--- config.mk ---
export PLATFORM = asap7
export DESIGN_NAME = ps2_mouse_init_ctrl
export DESIGN_NICKNAME = d
export VERILOG_FILES = /design/src/rtl/ps2_pkg.sv /design/src/rtl/ps2_mouse_packet.sv /design/src/rtl/ps2_mouse_init_ctrl.sv
export SDC_FILE = /design/constraint.sdc
export NUM_CORES = 1
export LEC_CHECK = 0
export BUFFER_PORTS_ARGS = -buffer_cell BUFx2_ASAP7_75t_R
export CAP_MARGIN = 10
export CORE_MARGIN = 2.5
export CORE_UTILIZATION = 47
export CORNER = TC
export CTS_CLUSTER_SIZE = 24
export DETAILED_ROUTE_END_ITERATION = 12
export GPL_TIMING_DRIVEN = 0
export PLACE_DENSITY = 0.78
export SYNTH_ARGS = -nofsm -noshare
export SYNTH_HDL_FRONTEND = slang
export SYNTH_SLANG_ARGS = --single-unit
--- constraint.sdc ---
# times in ps, capacitances in fF
create_clock -name clk_i -period 347 [get_ports clk_i]
set_input_delay 69.4 -clock clk_i [delete_from_list [all_inputs] [get_ports clk_i]]
set_output_delay 69.4 -clock clk_i [all_outputs]
set_load 2 [all_outputs]
--- src/rtl/ps2_pkg.sv ---
// Shared types and protocol constants for the PS/2 mouse init controller and packet assembler.
package ps2_pkg;

   typedef enum logic [2:0] {
      ST_SEND_RST,
      ST_WAIT_ACK_RST,
      ST_WAIT_BAT,
      ST_WAIT_ID,
      ST_SEND_EN,
      ST_WAIT_ACK_EN,
      ST_STREAM,
      ST_ERROR
   } state_t;

   localparam logic [7:0] CMD_RESET    = 8'hFF;
   localparam logic [7:0] CMD_ENABLE   = 8'hF4;
   localparam logic [7:0] RSP_ACK      = 8'hFA;
   localparam logic [7:0] RSP_RESEND   = 8'hFE;
   localparam logic [7:0] RSP_BAT_OK   = 8'hAA;
   localparam logic [7:0] RSP_BAT_FAIL = 8'hFC;
   localparam logic [7:0] RSP_MOUSE_ID = 8'h00;

   localparam int TIMER_W = 26;

   // Movement deltas carry their sign in packet byte 0, separate from the magnitude byte.
   function automatic logic [8:0] make_delta(input logic sign, input logic [7:0] value);
      return {sign, value};
   endfunction

endpackage

--- src/rtl/ps2_mouse_packet.sv ---
// Assembles 3-byte PS/2 mouse movement packets into button, delta and overflow fields.
module ps2_mouse_packet
   import ps2_pkg::*;
(
   input  logic       clk_i,
   input  logic       reset_i,
   input  logic       en_i,
   input  logic       clear_i,
   input  logic       rx_done_i,
   input  logic [7:0] rx_data_i,
   output logic       pkt_valid_o,
   output logic [2:0] btn_o,
   output logic [8:0] dx_o,
   output logic [8:0] dy_o,
   output logic [1:0] ovf_o
);

   logic [1:0] idx_q;
   // Byte 0 minus its always-one sync bit: {ovf_y, ovf_x, sign_y, sign_x, btn[2:0]}
   logic [6:0] hdr_q;
   logic [7:0] dx_byte_q;
   logic       pkt_valid_q;
   logic [2:0] btn_q;
   logic [8:0] dx_q;
   logic [8:0] dy_q;
   logic [1:0] ovf_q;

   always_ff @(posedge clk_i) begin
      pkt_valid_q <= 1'b0;
      if (reset_i) begin
         idx_q     <= 2'd0;
         hdr_q     <= '0;
         dx_byte_q <= '0;
         btn_q     <= '0;
         dx_q      <= '0;
         dy_q      <= '0;
         ovf_q     <= '0;
      end else if (clear_i) begin
         idx_q <= 2'd0;
      end else if (en_i && rx_done_i) begin
         case (idx_q)
            2'd0: begin
               if (rx_data_i[3]) begin
                  hdr_q <= {rx_data_i[7:4], rx_data_i[2:0]};
                  idx_q <= 2'd1;
               end
            end
            2'd1: begin
               dx_byte_q <= rx_data_i;
               idx_q     <= 2'd2;
            end
            2'd2: begin
               pkt_valid_q <= 1'b1;
               btn_q       <= hdr_q[2:0];
               dx_q        <= make_delta(hdr_q[3], dx_byte_q);
               dy_q        <= make_delta(hdr_q[4], rx_data_i);
               ovf_q       <= hdr_q[6:5];
               idx_q       <= 2'd0;
            end
            default: idx_q <= 2'd0;
         endcase
      end
   end

   assign pkt_valid_o = pkt_valid_q;
   assign btn_o       = btn_q;
   assign dx_o        = dx_q;
   assign dy_o        = dy_q;
   assign ovf_o       = ovf_q;

endmodule

--- src/rtl/ps2_mouse_init_ctrl.sv ---
// PS/2 mouse bring-up FSM: reset, BAT/ID check, enable streaming, then hand bytes to the packet assembler.
module ps2_mouse_init_ctrl
   import ps2_pkg::*;
#(
   parameter int TIMEOUT_CYCLES = 50_000_000,
   parameter int MAX_RETRIES    = 3
) (
   input  logic       clk_i,
   input  logic       reset_i,
   input  logic       restart_i,
   input  logic       tx_idle_i,
   input  logic       tx_done_i,
   output logic       tx_en_o,
   output logic [7:0] tx_data_o,
   input  logic       rx_done_i,
   input  logic [7:0] rx_data_i,
   output logic       init_done_o,
   output logic       error_o,
   output logic       pkt_valid_o,
   output logic [2:0] btn_o,
   output logic [8:0] dx_o,
   output logic [8:0] dy_o,
   output logic [1:0] ovf_o
);

   localparam int                   RETRY_W    = $clog2(MAX_RETRIES + 1) + 1;
   localparam logic [TIMER_W-1:0]   TIMER_LAST = TIMER_W'(TIMEOUT_CYCLES - 1);
   localparam logic [RETRY_W-1:0]   RETRY_MAX  = RETRY_W'(MAX_RETRIES);

   state_t               state_q;
   logic                 sent_q;
   logic                 tx_en_q;
   logic [7:0]           tx_data_q;
   logic [TIMER_W-1:0]   timer_q;
   logic [RETRY_W-1:0]   retry_q;

   logic timer_hit;
   logic stream_gap;
   logic pkt_en;
   logic pkt_clear;

   assign timer_hit  = (timer_q == TIMER_LAST);
   // A stalled packet in STREAM only drops the partial bytes; the FSM stays put.
   assign stream_gap = (state_q == ST_STREAM) && !rx_done_i && timer_hit;
   assign pkt_en     = (state_q == ST_STREAM);
   assign pkt_clear  = restart_i || !pkt_en || stream_gap;

   always_ff @(posedge clk_i) begin
      tx_en_q <= 1'b0;
      if (reset_i || restart_i) begin
         state_q   <= ST_SEND_RST;
         sent_q    <= 1'b0;
         tx_data_q <= CMD_RESET;
         timer_q   <= '0;
         retry_q   <= '0;
      end else begin
         unique case (state_q)
            ST_SEND_RST, ST_SEND_EN: begin
               if (!sent_q) begin
                  if (tx_idle_i) begin
                     tx_en_q <= 1'b1;
                     sent_q  <= 1'b1;
                  end
               end else if (tx_done_i) begin
                  sent_q  <= 1'b0;
                  timer_q <= '0;
                  state_q <= (state_q == ST_SEND_RST) ? ST_WAIT_ACK_RST : ST_WAIT_ACK_EN;
               end
            end

            ST_WAIT_ACK_RST, ST_WAIT_BAT, ST_WAIT_ID, ST_WAIT_ACK_EN: begin
               if (rx_done_i) begin
                  timer_q <= '0;
                  case (state_q)
                     ST_WAIT_ACK_RST: begin
                        if (rx_data_i == RSP_ACK) begin
                           state_q <= ST_WAIT_BAT;
                        end else if (rx_data_i == RSP_RESEND) begin
                           state_q   <= ST_SEND_RST;
                           tx_data_q <= CMD_RESET;
                        end
                     end
                     ST_WAIT_BAT: begin
                        if (rx_data_i == RSP_BAT_OK) begin
                           state_q <= ST_WAIT_ID;
                        end else if (rx_data_i == RSP_BAT_FAIL) begin
                           state_q <= ST_ERROR;
                        end
                     end
                     ST_WAIT_ID: begin
                        if (rx_data_i == RSP_MOUSE_ID) begin
                           state_q   <= ST_SEND_EN;
                           tx_data_q <= CMD_ENABLE;
                        end else begin
                           state_q <= ST_ERROR;
                        end
                     end
                     default: begin
                        if (rx_data_i == RSP_ACK) begin
                           state_q <= ST_STREAM;
                           retry_q <= '0;
                        end else if (rx_data_i == RSP_RESEND) begin
                           state_q   <= ST_SEND_EN;
                           tx_data_q <= CMD_ENABLE;
                        end
                     end
                  endcase
               end else if (timer_hit) begin
                  timer_q <= '0;
                  if (retry_q == RETRY_MAX) begin
                     state_q <= ST_ERROR;
                  end else begin
                     retry_q   <= retry_q + RETRY_W'(1);
                     state_q   <= ST_SEND_RST;
                     tx_data_q <= CMD_RESET;
                  end
               end else begin
                  timer_q <= timer_q + TIMER_W'(1);
               end
            end

            ST_STREAM: begin
               if (rx_done_i || timer_hit) begin
                  timer_q <= '0;
               end else begin
                  timer_q <= timer_q + TIMER_W'(1);
               end
            end

            default: begin
            end
         endcase
      end
   end

   assign tx_en_o     = tx_en_q;
   assign tx_data_o   = tx_data_q;
   assign init_done_o = (state_q == ST_STREAM);
   assign error_o     = (state_q == ST_ERROR);

   ps2_mouse_packet u_packet (
      .clk_i       (clk_i),
      .reset_i     (reset_i),
      .en_i        (pkt_en),
      .clear_i     (pkt_clear),
      .rx_done_i   (rx_done_i),
      .rx_data_i   (rx_data_i),
      .pkt_valid_o (pkt_valid_o),
      .btn_o       (btn_o),
      .dx_o        (dx_o),
      .dy_o        (dy_o),
      .ovf_o       (ovf_o)
   );

endmodule
==> results of run 1 <==
-- flip-flops by register name, summed over array words and instances (netlist names) --
register              flops
timer_q                  26
sent_q                    1
u_packet.ovf_o            2
retry_q                   3
u_packet.btn_o            3
u_packet.hdr_q            7
u_packet.dy_o             9
u_packet.dx_byte_q        8
u_packet.pkt_valid_o      1
state_q                   3
tx_en_o                   1
u_packet.dx_o             9
u_packet.idx_q            2
tx_data_o                 1
-- per-layer routing --
metal,vias to the layer above,share of wire (%),track usage (%)
M1,1518,-,-
M2,2043,41,11.2
M3,197,48,9.96
M4,35,7.5,1.55
M5,0,3.7,1.31
M6,0,0,0
M7,-,0,0
-- final cells by class --
type | instances | area, µm²
Sequential cell | 76 | 22.2
Tap cell | 78 | 2.27
Fill cell | 580 | 49.3
Clock inverter | 4 | 0.904
Inverter | 45 | 1.97
Clock buffer | 12 | 2.00
Timing Repair Buffer | 47 | 3.51
Buffer | 30 | 2.58
Multi-Input combinational cell | 255 | 27.6
Tie cell | 5 | 0.219
-- cells in the final DEF, fill, tap and decap left out, types with 13 or more instances in the layout --
cell type | netlist | routed
AND2x4 | 13 | 13
BUFx2 | 23 | 66
DFFHQNx1 | 76 | 76
INVx1 | 45 | 45
NAND2x1 | 49 | 49
OA211x2 | 46 | 46
OR2x2 | 15 | 15
OR3x1 | 24 | 24
OR4x1 | 13 | 13
XOR2x2 | 13 | 13
-- timing repair --
item                                    4_1_cts  5_1_grt
setup buffers                                 1        2
endpoints found under the setup margin        6        9
gates resized for setup                       0        4
pin swaps                                     0        1
cloned                                        0        1
-- stage by stage --
stage / setup TNS (ps) / total power, µW
global placement: -33.9 / 296
global route: 0 / 529
floorplan: 0 / 289
CTS: 0 / 520
finish: 0 / 519
detailed placement: -44.2 / 297
-- cell families after synthesis --
kind of cell           synth area share [%]
flip-flops                             40.8
AO/OA/AOI/OAI                          17.9
XOR/XNOR                               4.14
AND/OR/NAND/NOR                        28.9
buffers and inverters                  8.17
other                                0.0806
-- power by group through the flow --
stage               Combinational [µW]  Sequential (µW)  Clock, µW
global placement                  26.6              270          0
floorplan                         19.3              270          0
detailed placement                26.7              270          0
global route                      29.1              258        242
finish                            27.7              258        233
CTS                               26.9              258        234
-- final timing paths --
check	from	endpoint	slack (ps)	cells past startpoint
max	timer_q[18]$_SDFFE_PP0P_	timer_q[16]$_SDFFE_PP0P_	9	9
min	tx_idle_i	tx_en_o$_SDFF_PP0_	28	2
max reg2reg	timer_q[18]$_SDFFE_PP0P_	timer_q[16]$_SDFFE_PP0P_	9	9
min reg2reg	retry_q[2]$_SDFFE_PP0P_	retry_q[2]$_SDFFE_PP0P_	63	2
==> run summary, run 1 <==
DRC viols = 0
Fmax = 2950 MHz
setup ws final = 8.53 ps
most frequent cells after synthesis = DFFHQNx1 (76), NAND2x1 (49), OA211x2 (46), INVx1 (45), OR3x1 (24)
share of cells above drive strength 1 = 43.0%
fin crit share = 97.5%
Port Buffers = 43
layout net count = 483
clk root buf = BUFx4
drt pass-1 iters = 4
Worst Hold Class = input pin to flip-flop
sequential share of the synthesized area = 40.8%
critical path's slowest cell = DFFHQNx1
P&R area growth vs syn = 16.5%
Vias = 3793
TritonCTS Buffers = 9
drt total wl = 1.04 mm
Antenna diodes = 0
# rows = 39
Netlist cell types = 31
ys flop type = DFFHQNx1
Fin. Hold Viols = 0
Worst Setup Slack post-DPL = -7.84 ps
critical path buffer and inverter count = 3
P_sw = 125 µW
Arr. time, crit path = 400 ps
Synth Register Bits = 76
CP most frequent cell = BUFx6f
count leader, synth = DFFHQNx1
Hold-fix buffers, CTS = 0
part of the power in registers = 49.8%
Clock Sinks = 76
actual slew at the worst max-slew pin = 71.7 ps
design area = 63.2 µm²
cell count after synthesis = 407
critical path fanouts, max = 10
Synth area leaders = DFFHQNx1 (41%), OA211x2 (9.9%), NAND2x1 (7.9%)
routed wl M3 = 498 µm
largest area contributor in the netlist = DFFHQNx1
Clock Tree Buf Depth = 2
startpoint types = flip-flop
Pwr per Cell Area = 8210 mW/mm²
CP Capture Type = flip-flop
DRT iter0 DRCs = 112
gpl congestion = 0.534
worst-case clock skew = 4.53 ps
leakage = 0.0635 µW
Slew Limit Fails = 0
crit-path cells = BUFx6f -> NAND2x1 -> OR5x1 -> OR5x1 -> BUFx6f -> OA211x2 -> OA21x2 -> BUFx6f -> AND2x4
Logic pwr share = 5.3%
Final Setup Violations = 0
Clock Latency Late Sink = 65 ps
outcome = finished clean
Required @ worst endpoint = 409 ps
post-route ant nets = 0
htree depth = 3
Final HPWL DP = 781 µm
die area = 248 µm²
crit path kind = flip-flop to flip-flop
placed instance count = 532
Layout Cells excl Fill = 552
TritonCTS clock tree = done
first-pass GRT wire length = 1.65 mm
CTS clock-pin slew for the worst setup and hold paths = 27 ps
Die Wd = 15.7 µm
internal power = 394 µW
Avg Vias per Cell = 6.87
M4 wire length = 78 µm
Total Routing Usage GR = 4.96%
M2 WL = 425 µm
Synth top area share = 40.8%
Post-Synthesis Cell Area = 54.3 µm²
Core Region = 113 µm²
share of flip-flops with an asynchronous set or reset = 0%
max-cap viol count = 0
vias in the first global route = 3509
final hold slack = 27.5 ps
Die Y = 15.7 µm
synth warn = 1
Net Sw Frac = 24.1%
RSZ-0062 raised after global routing = false
CP top delay family = simple AND/OR/NAND/NOR gates
minimum clock period = 338 ps
DR WL/cell = 1.89 µm
maximum VDD drop = 5.14 mV
Clock power frac = 44.9%
worst rel slew slack = 77.6%
largest net degree at the start of global routing = 16
initial core utilization = 48.2%
I/O Pins = 49
max incr delay on CP = 58 ps
end-of-flow core utilization = 56.2%
Remaining Overflow, GRT = 0
Placed Area = 59.9 µm²
synthesized area per cell = 0.133 µm²
No activity file was read; power rests on OpenSTA's default activity.
==> inputs of run 2 (changes only) <==
--- a/config.mk
+++ b/config.mk
@@ -14,6 +14,7 @@
 export DETAILED_ROUTE_END_ITERATION = 12
 export GPL_TIMING_DRIVEN = 0
 export PLACE_DENSITY = 0.78
+export SETUP_SLACK_MARGIN = 15.0
 export SYNTH_ARGS = -nofsm -noshare
 export SYNTH_HDL_FRONTEND = slang
 export SYNTH_SLANG_ARGS = --single-unit
==> run summary, run 2 (synthesis results as in run 1) <==
clk root buf = BUFx4 (unchanged)
Hold-fix buffers, CTS = 0 (unchanged)
fin crit share = 93.1% (was 97.5%)
max reg flops = 26 (unchanged)
P&R area growth vs syn = 15.2% (was 16.5%)
die area = 248 µm² (unchanged)
I/O Pins = 49 (unchanged)
RSZ-0062 raised after global routing = false (unchanged)
M2 WL = 408 µm (was 425 µm)
gpl congestion = 0.545 (was 0.534)
Net Sw Frac = 23.0% (was 24.1%)
design area = 62.5 µm² (was 63.2 µm²)
Clock Sinks = 76 (unchanged)
Die Wd = 15.7 µm (unchanged)
Port Buffers = 43 (unchanged)
# rows = 39 (unchanged)
DR WL/cell = 1.87 µm (was 1.89 µm)
Final HPWL DP = 774 µm (was 781 µm)
Remaining Overflow, GRT = 0 (unchanged)
Worst Hold Class = input pin to flip-flop (unchanged)
Avg Vias per Cell = 6.85 (was 6.87)
critical path buffer and inverter count = 3 (unchanged)
leakage = 0.0629 µW (was 0.0635 µW)
drt total wl = 1.04 mm (about the same)
largest net degree at the start of global routing = 12 (was 16)
Top Usage Layer GRT = M2 (unchanged)
M4 wire length = 81 µm (was 78 µm)
layout net count = 490 (was 483)
FF/Latch Area = 22.2 µm² (unchanged)
M3 GRT Util = 10.2% (was 9.96%)
CTS clock-pin slew for the worst setup and hold paths = 22 ps (was 27 ps)
Biggest register = timer_q (unchanged)
Final Setup Violations = 0 (unchanged)
most common cell after layout, fill and taps aside = DFFHQNx1 (unchanged)
Arr. time, crit path = 383 ps (was 400 ps)
critical path fanouts, max = 6 (was 10)
max-cap viol count = 0 (unchanged)
most frequent cells in the layout = DFFHQNx1 (76), BUFx2 (69), NAND2x1 (49) (was DFFHQNx1 (76), BUFx2 (66), NAND2x1 (49))
Required @ worst endpoint = 407 ps (was 409 ps)
actual slew at the worst max-slew pin = 69.1 ps (was 71.7 ps)
startpoint types = flip-flop (unchanged)
Placed Area = 59.9 µm² (unchanged)
CP Capture Type = flip-flop (unchanged)
vias in the first global route = 3475 (was 3509)
Fmax = 3100 MHz (was 2950 MHz)
Logic pwr share = 6.6% (was 5.3%)
DRT iter0 DRCs = 89 (was 112)
Clock Tree Buf Depth = 2 (unchanged)
critical path's slowest cell = DFFHQNx1 (unchanged)
Clock Latency Late Sink = 63 ps (was 65 ps)
Slew Limit Fails = 0 (unchanged)
Antenna diodes = 0 (unchanged)
grt M2 use = 10.9% (was 11.2%)
fillers = 591 (was 580)
Vias = 3828 (was 3793)
TritonCTS Buffers = 9 (unchanged)
Layout Cells excl Fill = 559 (was 552)
outcome = finished clean (unchanged)
CP most frequent cell = BUFx6f (unchanged)
Power, Total = 442 µW (was 519 µW)
Fin. Hold Viols = 0 (unchanged)
P_sw = 102 µW (was 125 µW)
max incr delay on CP = 57 ps (was 58 ps)
minimum clock period = 323 ps (was 338 ps)
worst-case clock skew = 4.45 ps (was 4.53 ps)
part of the power in registers = 58.5% (was 49.8%)
area of the multi-input gates = 27.7 µm² (was 27.6 µm²)
maximum VDD drop = 3.08 mV (was 5.14 mV)
DRC viols = 0 (unchanged)
Clock power frac = 34.9% (was 44.9%)
M4 usage = 1.74% (was 1.55%)
TritonCTS clock tree = done (unchanged)
post-route ant nets = 0 (unchanged)
share of cells above drive strength 1 = 43.9% (was 43.0%)
htree depth = 3 (unchanged)
placed instance count = 532 (unchanged)
drt pass-1 iters = 4 (unchanged)
first-pass GRT wire length = 1.66 mm (was 1.65 mm)
Pwr per Cell Area = 7070 mW/mm² (was 8210 mW/mm²)
crit path kind = flip-flop to flip-flop (unchanged)
routed wl M3 = 512 µm (was 498 µm)
initial core utilization = 48.2% (unchanged)
worst rel slew slack = 78.4% (was 77.6%)
CP top delay family = simple AND/OR/NAND/NOR gates (unchanged)
Core Region = 113 µm² (unchanged)
internal power = 340 µW (was 394 µW)
Total Routing Usage GR = 5.09% (was 4.96%)
crit-path cells = BUFx6f -> NAND2x1 -> OR5x1 -> OR5x1 -> BUFx6f -> OA211x2 -> OA21x2 -> BUFx6f -> AND2x4 (unchanged)
Die Y = 15.7 µm (unchanged)
run 2: power by group through the flow:
stage | clock network, µW | registers (µW) | logic, µW
final | 154 | 259 | 29.2
after global routing | 164 | 259 | 30.7
after CTS | 156 | 259 | 29.1
after detailed placement | 0 | 270 | 26.7
after global placement | 0 | 270 | 26.5
after floorplan | 0 | 270 | 19.3
run 2: routing by layer:
layer  part of all wire [%]  vias up
M6                        0        0
M5                      3.9        0
M1                        -     1534
M2                       39     2062
M4                      7.8       41
M7                        0        -
M3                       49      191
run 2: metrics by stage:
step | TNS, ps | util [%] | hold WS (ps) | setup slack, ps
after floorplan | 0 | - | 58.7 | 13.9
after global placement | -22.9 | 53.2 | 60.2 | -4.90
after detailed placement | -30.7 | 53.2 | 59.9 | -6.71
after CTS | 0 | 55.1 | 29.5 | 15.2
after global routing | 0 | 55.5 | 27.5 | 15.2
final | 0 | 55.5 | 31.7 | 24.1
run 2: layout make-up:
| class | instances | share of cell area (%) |
|---|---|---|
| clock buffer | 15 | 2.31 |
| buffer | 30 | 4.06 |
| inverter | 45 | 3.15 |
| timing repair buffer | 53 | 6.55 |
| clock inverter | 1 | 0.117 |
| sequential | 76 | 35.5 |
| multi-input combinational | 256 | 44.4 |
| tap | 78 | 3.64 |
| tie | 5 | 0.350 |
run 2: worst register-to-register path: cells and delay by family (launching register included):
| family | cells | stage delay, ps |
|---|---|---|
| buffers and inverters | 3 | 71 |
| AO/OA/AOI/OAI | 2 | 68 |
| flip-flops | 1 | 57 |
| AND/OR/NAND/NOR | 4 | 125 |
run 2: worst paths after layout:
| kind | end | slack [ps] | start | cells after the start |
|---|---|---|---|---|
| setup / recovery | timer_q[25]$_SDFFE_PP0P_ | 24 | timer_q[18]$_SDFFE_PP0P_ | 9 |
| hold / removal | tx_en_o$_SDFF_PP0_ | 32 | tx_idle_i | 2 |
| setup reg to reg | timer_q[25]$_SDFFE_PP0P_ | 24 | timer_q[18]$_SDFFE_PP0P_ | 9 |
| hold reg to reg | retry_q[2]$_SDFFE_PP0P_ | 60 | retry_q[2]$_SDFFE_PP0P_ | 2 |
run 2: timing repair:
action                     4_1_cts  5_1_grt
gates cloned                     3        0
setup endpoints to repair       22       21
pin swaps                        0        2
setup buffers                    4        4
gates resized for setup          5        2
==> inputs of run 3 (changes only) <==
--- a/config.mk
+++ b/config.mk
@@ -5,6 +5,7 @@
 export SDC_FILE = /design/constraint.sdc
 export NUM_CORES = 1
 export LEC_CHECK = 0
+export ABC_AREA = 1
 export BUFFER_PORTS_ARGS = -buffer_cell BUFx2_ASAP7_75t_R
 export CAP_MARGIN = 10
 export CORE_MARGIN = 2.5
@@ -13,7 +14,7 @@
 export CTS_CLUSTER_SIZE = 24
 export DETAILED_ROUTE_END_ITERATION = 12
 export GPL_TIMING_DRIVEN = 0
-export PLACE_DENSITY = 0.78
+export PLACE_DENSITY = 0.77
 export SETUP_SLACK_MARGIN = 15.0
 export SYNTH_ARGS = -nofsm -noshare
 export SYNTH_HDL_FRONTEND = slang
==> run summary, run 3 <==
Core Region = 139 µm² (was 113 µm²)
ys flop type = DFFHQNx1 (unchanged)
worst rel slew slack = 69.2% (was 78.4%)
Synth Register Bits = 76 (unchanged)
actual slew at the worst max-slew pin = 98.4 ps (was 69.1 ps)
most common cell after layout, fill and taps aside = INVx1 (was DFFHQNx1)
CTS clock-pin slew for the worst setup and hold paths = 26 ps (was 22 ps)
main combinational cell family by area after synthesis = simple AND/OR/NAND/NOR gates (unchanged)
Port Buffers = 41 (was 43)
crit-path cells = INVx1 -> NOR2x1 -> NAND2x1 -> NOR2x1 -> NAND2x1 -> OAI21x1 -> NOR2x1 -> BUFx2 -> OAI21x1 -> AOI21x1 (was BUFx6f -> NAND2x1 -> OR5x1 -> OR5x1 -> BUFx6f -> OA211x2 -> OA21x2 -> BUFx6f -> AND2x4)
initial core utilization = 49.0% (was 48.2%)
r2r startpoint = timer_q[7]$_SDFFE_PP0P_ (was timer_q[18]$_SDFFE_PP0P_)
max-cap viol count = 0 (unchanged)
Die Wd = 17.0 µm (was 15.7 µm)
Fin. Hold Viols = 0 (unchanged)
Clock Tree Buf Depth = 2 (unchanged)
drt pass-1 iters = 4 (unchanged)
Synth top area share = 32.6% (was 40.8%)
max incr delay on CP = 70 ps (was 57 ps)
RSZ-0062 raised after global routing = false (unchanged)
Clock Sinks = 76 (unchanged)
Arr. time, crit path = 362 ps (was 383 ps)
gpl congestion = 0.558 (was 0.545)
first-pass GRT wire length = 2.00 mm (was 1.66 mm)
hold_sp = tx_idle_i (unchanged)
count leader, synth = INVx1 (was DFFHQNx1)
Netlist cell types = 32 (was 31)
max reg flops = 26 (unchanged)
post-route ant nets = 0 (unchanged)
crit path kind = flip-flop to flip-flop (unchanged)
simple-gate area share of the yosys netlist = 33.7% (was 28.9%)
Vias = 4500 (was 3828)
# rows = 43 (was 39)
Avg Vias per Cell = 6.22 (was 6.85)
drt total wl = 1.20 mm (was 1.04 mm)
final hold slack = 23.7 ps (was 31.7 ps)
CP Capture Type = flip-flop (unchanged)
compound-cell area share of the yosys netlist = 21.4% (was 17.9%)
DR WL/cell = 1.66 µm (was 1.87 µm)
cell count after synthesis = 572 (was 407)
Remaining Overflow, GRT = 0 (unchanged)
share of flip-flops with an asynchronous set or reset = 0% (unchanged)
worst-case clock skew = 6.05 ps (was 4.45 ps)
Final HPWL DP = 966 µm (was 774 µm)
post-synthesis share of cell area spent on xor and xnor gates = 2.84% (was 4.14%)
Worst R2R End = timer_q[19]$_SDFFE_PP0P_ (was timer_q[25]$_SDFFE_PP0P_)
Antenna diodes = 0 (unchanged)
Post-Synthesis Cell Area = 67.9 µm² (was 54.3 µm²)
DRT iter0 DRCs = 71 (was 89)
TNS Setup = 0 ps (unchanged)
R2R setup slack = 37 ps (was 24 ps)
vias in the first global route = 4387 (was 3475)
Fmax = 3220 MHz (was 3100 MHz)
minimum clock period = 310 ps (was 323 ps)
setup ws final = 36.8 ps (was 24.1 ps)
largest net degree at the start of global routing = 16 (was 12)
end-of-flow core utilization = 55.0% (was 55.5%)
Final Setup Violations = 0 (unchanged)
Synth area leaders = DFFHQNx1 (33%), AOI21x1 (9.6%), NOR2x1 (9.5%) (was DFFHQNx1 (41%), OA211x2 (9.9%), NAND2x1 (7.9%))
Total Routing Usage GR = 5.26% (was 5.09%)
critical path fanouts, max = 10 (was 6)
layout net count = 646 (was 490)
synthesized area per cell = 0.119 µm² (was 0.133 µm²)
sequential share of the synthesized area = 32.6% (was 40.8%)
most frequent cells in the layout = INVx1 (85), NOR2x1 (74), DFFHQNx1 (74) (was DFFHQNx1 (76), BUFx2 (69), NAND2x1 (49))
die area = 290 µm² (was 248 µm²)
fin crit share = 89.4% (was 93.1%)
outcome = finished clean (unchanged)
synth warn = 1 (unchanged)
P&R area growth vs syn = 12.2% (was 15.2%)
Adder-Cell Fraction of Synth Area = 0% (unchanged)
Slew Limit Fails = 0 (unchanged)
Hold-fix buffers, CTS = 0 (unchanged)
maximum VDD drop = 3.57 mV (was 3.08 mV)
Worst Hold Class = input pin to flip-flop (unchanged)
largest area contributor in the netlist = DFFHQNx1 (unchanged)
Required @ worst endpoint = 398 ps (was 407 ps)
Hold Path Depth = 2 (unchanged)
DRC viols = 0 (unchanged)
CP top delay family = simple AND/OR/NAND/NOR gates (unchanged)
critical path buffer and inverter count = 2 (was 3)
leakage = 0.0671 µW (was 0.0629 µW)
TritonCTS clock tree = done (unchanged)
most frequent cells after synthesis = INVx1 (85), DFFHQNx1 (76), NOR2x1 (74), NAND2x1 (69), AOI21x1 (56) (was DFFHQNx1 (76), NAND2x1 (49), OA211x2 (46), INVx1 (45), OR3x1 (24))
I/O Pins = 49 (unchanged)
Worst Setup Slack post-DPL = 21.9 ps (was -6.71 ps)
clk root buf = BUFx4 (unchanged)
Die Y = 17.0 µm (was 15.7 µm)
worst reg-to-reg path cell count = 10 (was 9)
startpoint types = flip-flop (unchanged)
worst hold path endpoint = tx_en_o$_SDFF_PP0_ (unchanged)
Pwr per Cell Area = 6510 mW/mm² (was 7070 mW/mm²)
Clock Latency Late Sink = 68 ps (was 63 ps)
CP most frequent cell = NOR2x1 (was BUFx6f)
htree depth = 3 (unchanged)
TritonCTS Buffers = 9 (unchanged)
critical path's slowest cell = DFFHQNx1 (unchanged)
Biggest register = timer_q (unchanged)
share of cells above drive strength 1 = 26.5% (was 43.9%)
run 3: layer usage:
metal / wire length, µm / GRT usage (%)
M2: 480 / 11.4
M3: 590 / 10.5
M4: 85 / 2.05
M5: 41 / 1.59
M6: 0 / 0
M7: 0 / 0
run 3: stage by stage:
step           power (µW)  std cells  area (µm²)
2_1_floorplan         304        576        68.1
3_5_place_dp          312        703        73.6
3_3_place_gp          311        703        73.6
5_1_grt               511        723        76.1
6_report              496        723        76.1
4_1_cts               498        719        75.8
run 3: power breakdown:
group | total [µW] | internal [µW] | switching, µW
Combinational | 43.3 | 15.1 | 28.1
Clock | 194 | 86.6 | 107
Sequential | 258 | 258 | 0.346
Total | 496 | 360 | 136
run 3: repair_timing:
action                                  CTS  global route
setup buffers                             0             4
resized for setup                         0             2
endpoints found under the setup margin    0            10
run 3: worst max-delay path by stage:
stage	startpoint	endpoint	depth (start not counted)
final	timer_q[7]$_SDFFE_PP0P_	timer_q[19]$_SDFFE_PP0P_	10
after global routing	timer_q[7]$_SDFFE_PP0P_	timer_q[19]$_SDFFE_PP0P_	10
after CTS	state_q[1]$_SDFFE_PP0P_	timer_q[12]$_SDFFE_PP0P_	9
after detailed placement	state_q[1]$_SDFFE_PP0P_	timer_q[2]$_SDFFE_PP0P_	9
after global placement	state_q[1]$_SDFFE_PP0P_	timer_q[1]$_SDFFE_PP0P_	9
after floorplan	state_q[1]$_SDFFE_PP0P_	timer_q[12]$_SDFFE_PP0P_	9
run 3: worst reg2reg max path, stage delays in order (launching register included):
cell and delay (ps):
DFFHQNx1 70, INVx1 29, NOR2x1 17, NAND2x1 16, NOR2x1 14, NAND2x1 22, OAI21x1 21, NOR2x1 22
BUFx2 47, OAI21x1 24, AOI21x1 15
run 3: cell type report:
type | count | area (µm²)
repair buffers | 45 | 3.34
tie cells | 5 | 0.219
fillers | 719 | 62.4
plain buffers | 28 | 2.38
clock inverters | 6 | 0.846
well taps | 86 | 2.51
inverters | 89 | 3.95
multi-input cells | 378 | 39.4
flip-flops and latches | 76 | 22.2
clock buffers | 10 | 1.36
run 3: cells by family after synthesis:
family | Yosys count
buffers and inverters | 117
DFF | 76
AOI/OAI and AO/OA | 136
other | 1
xor gates and xnor gates | 12
and+or+nand+nor | 230
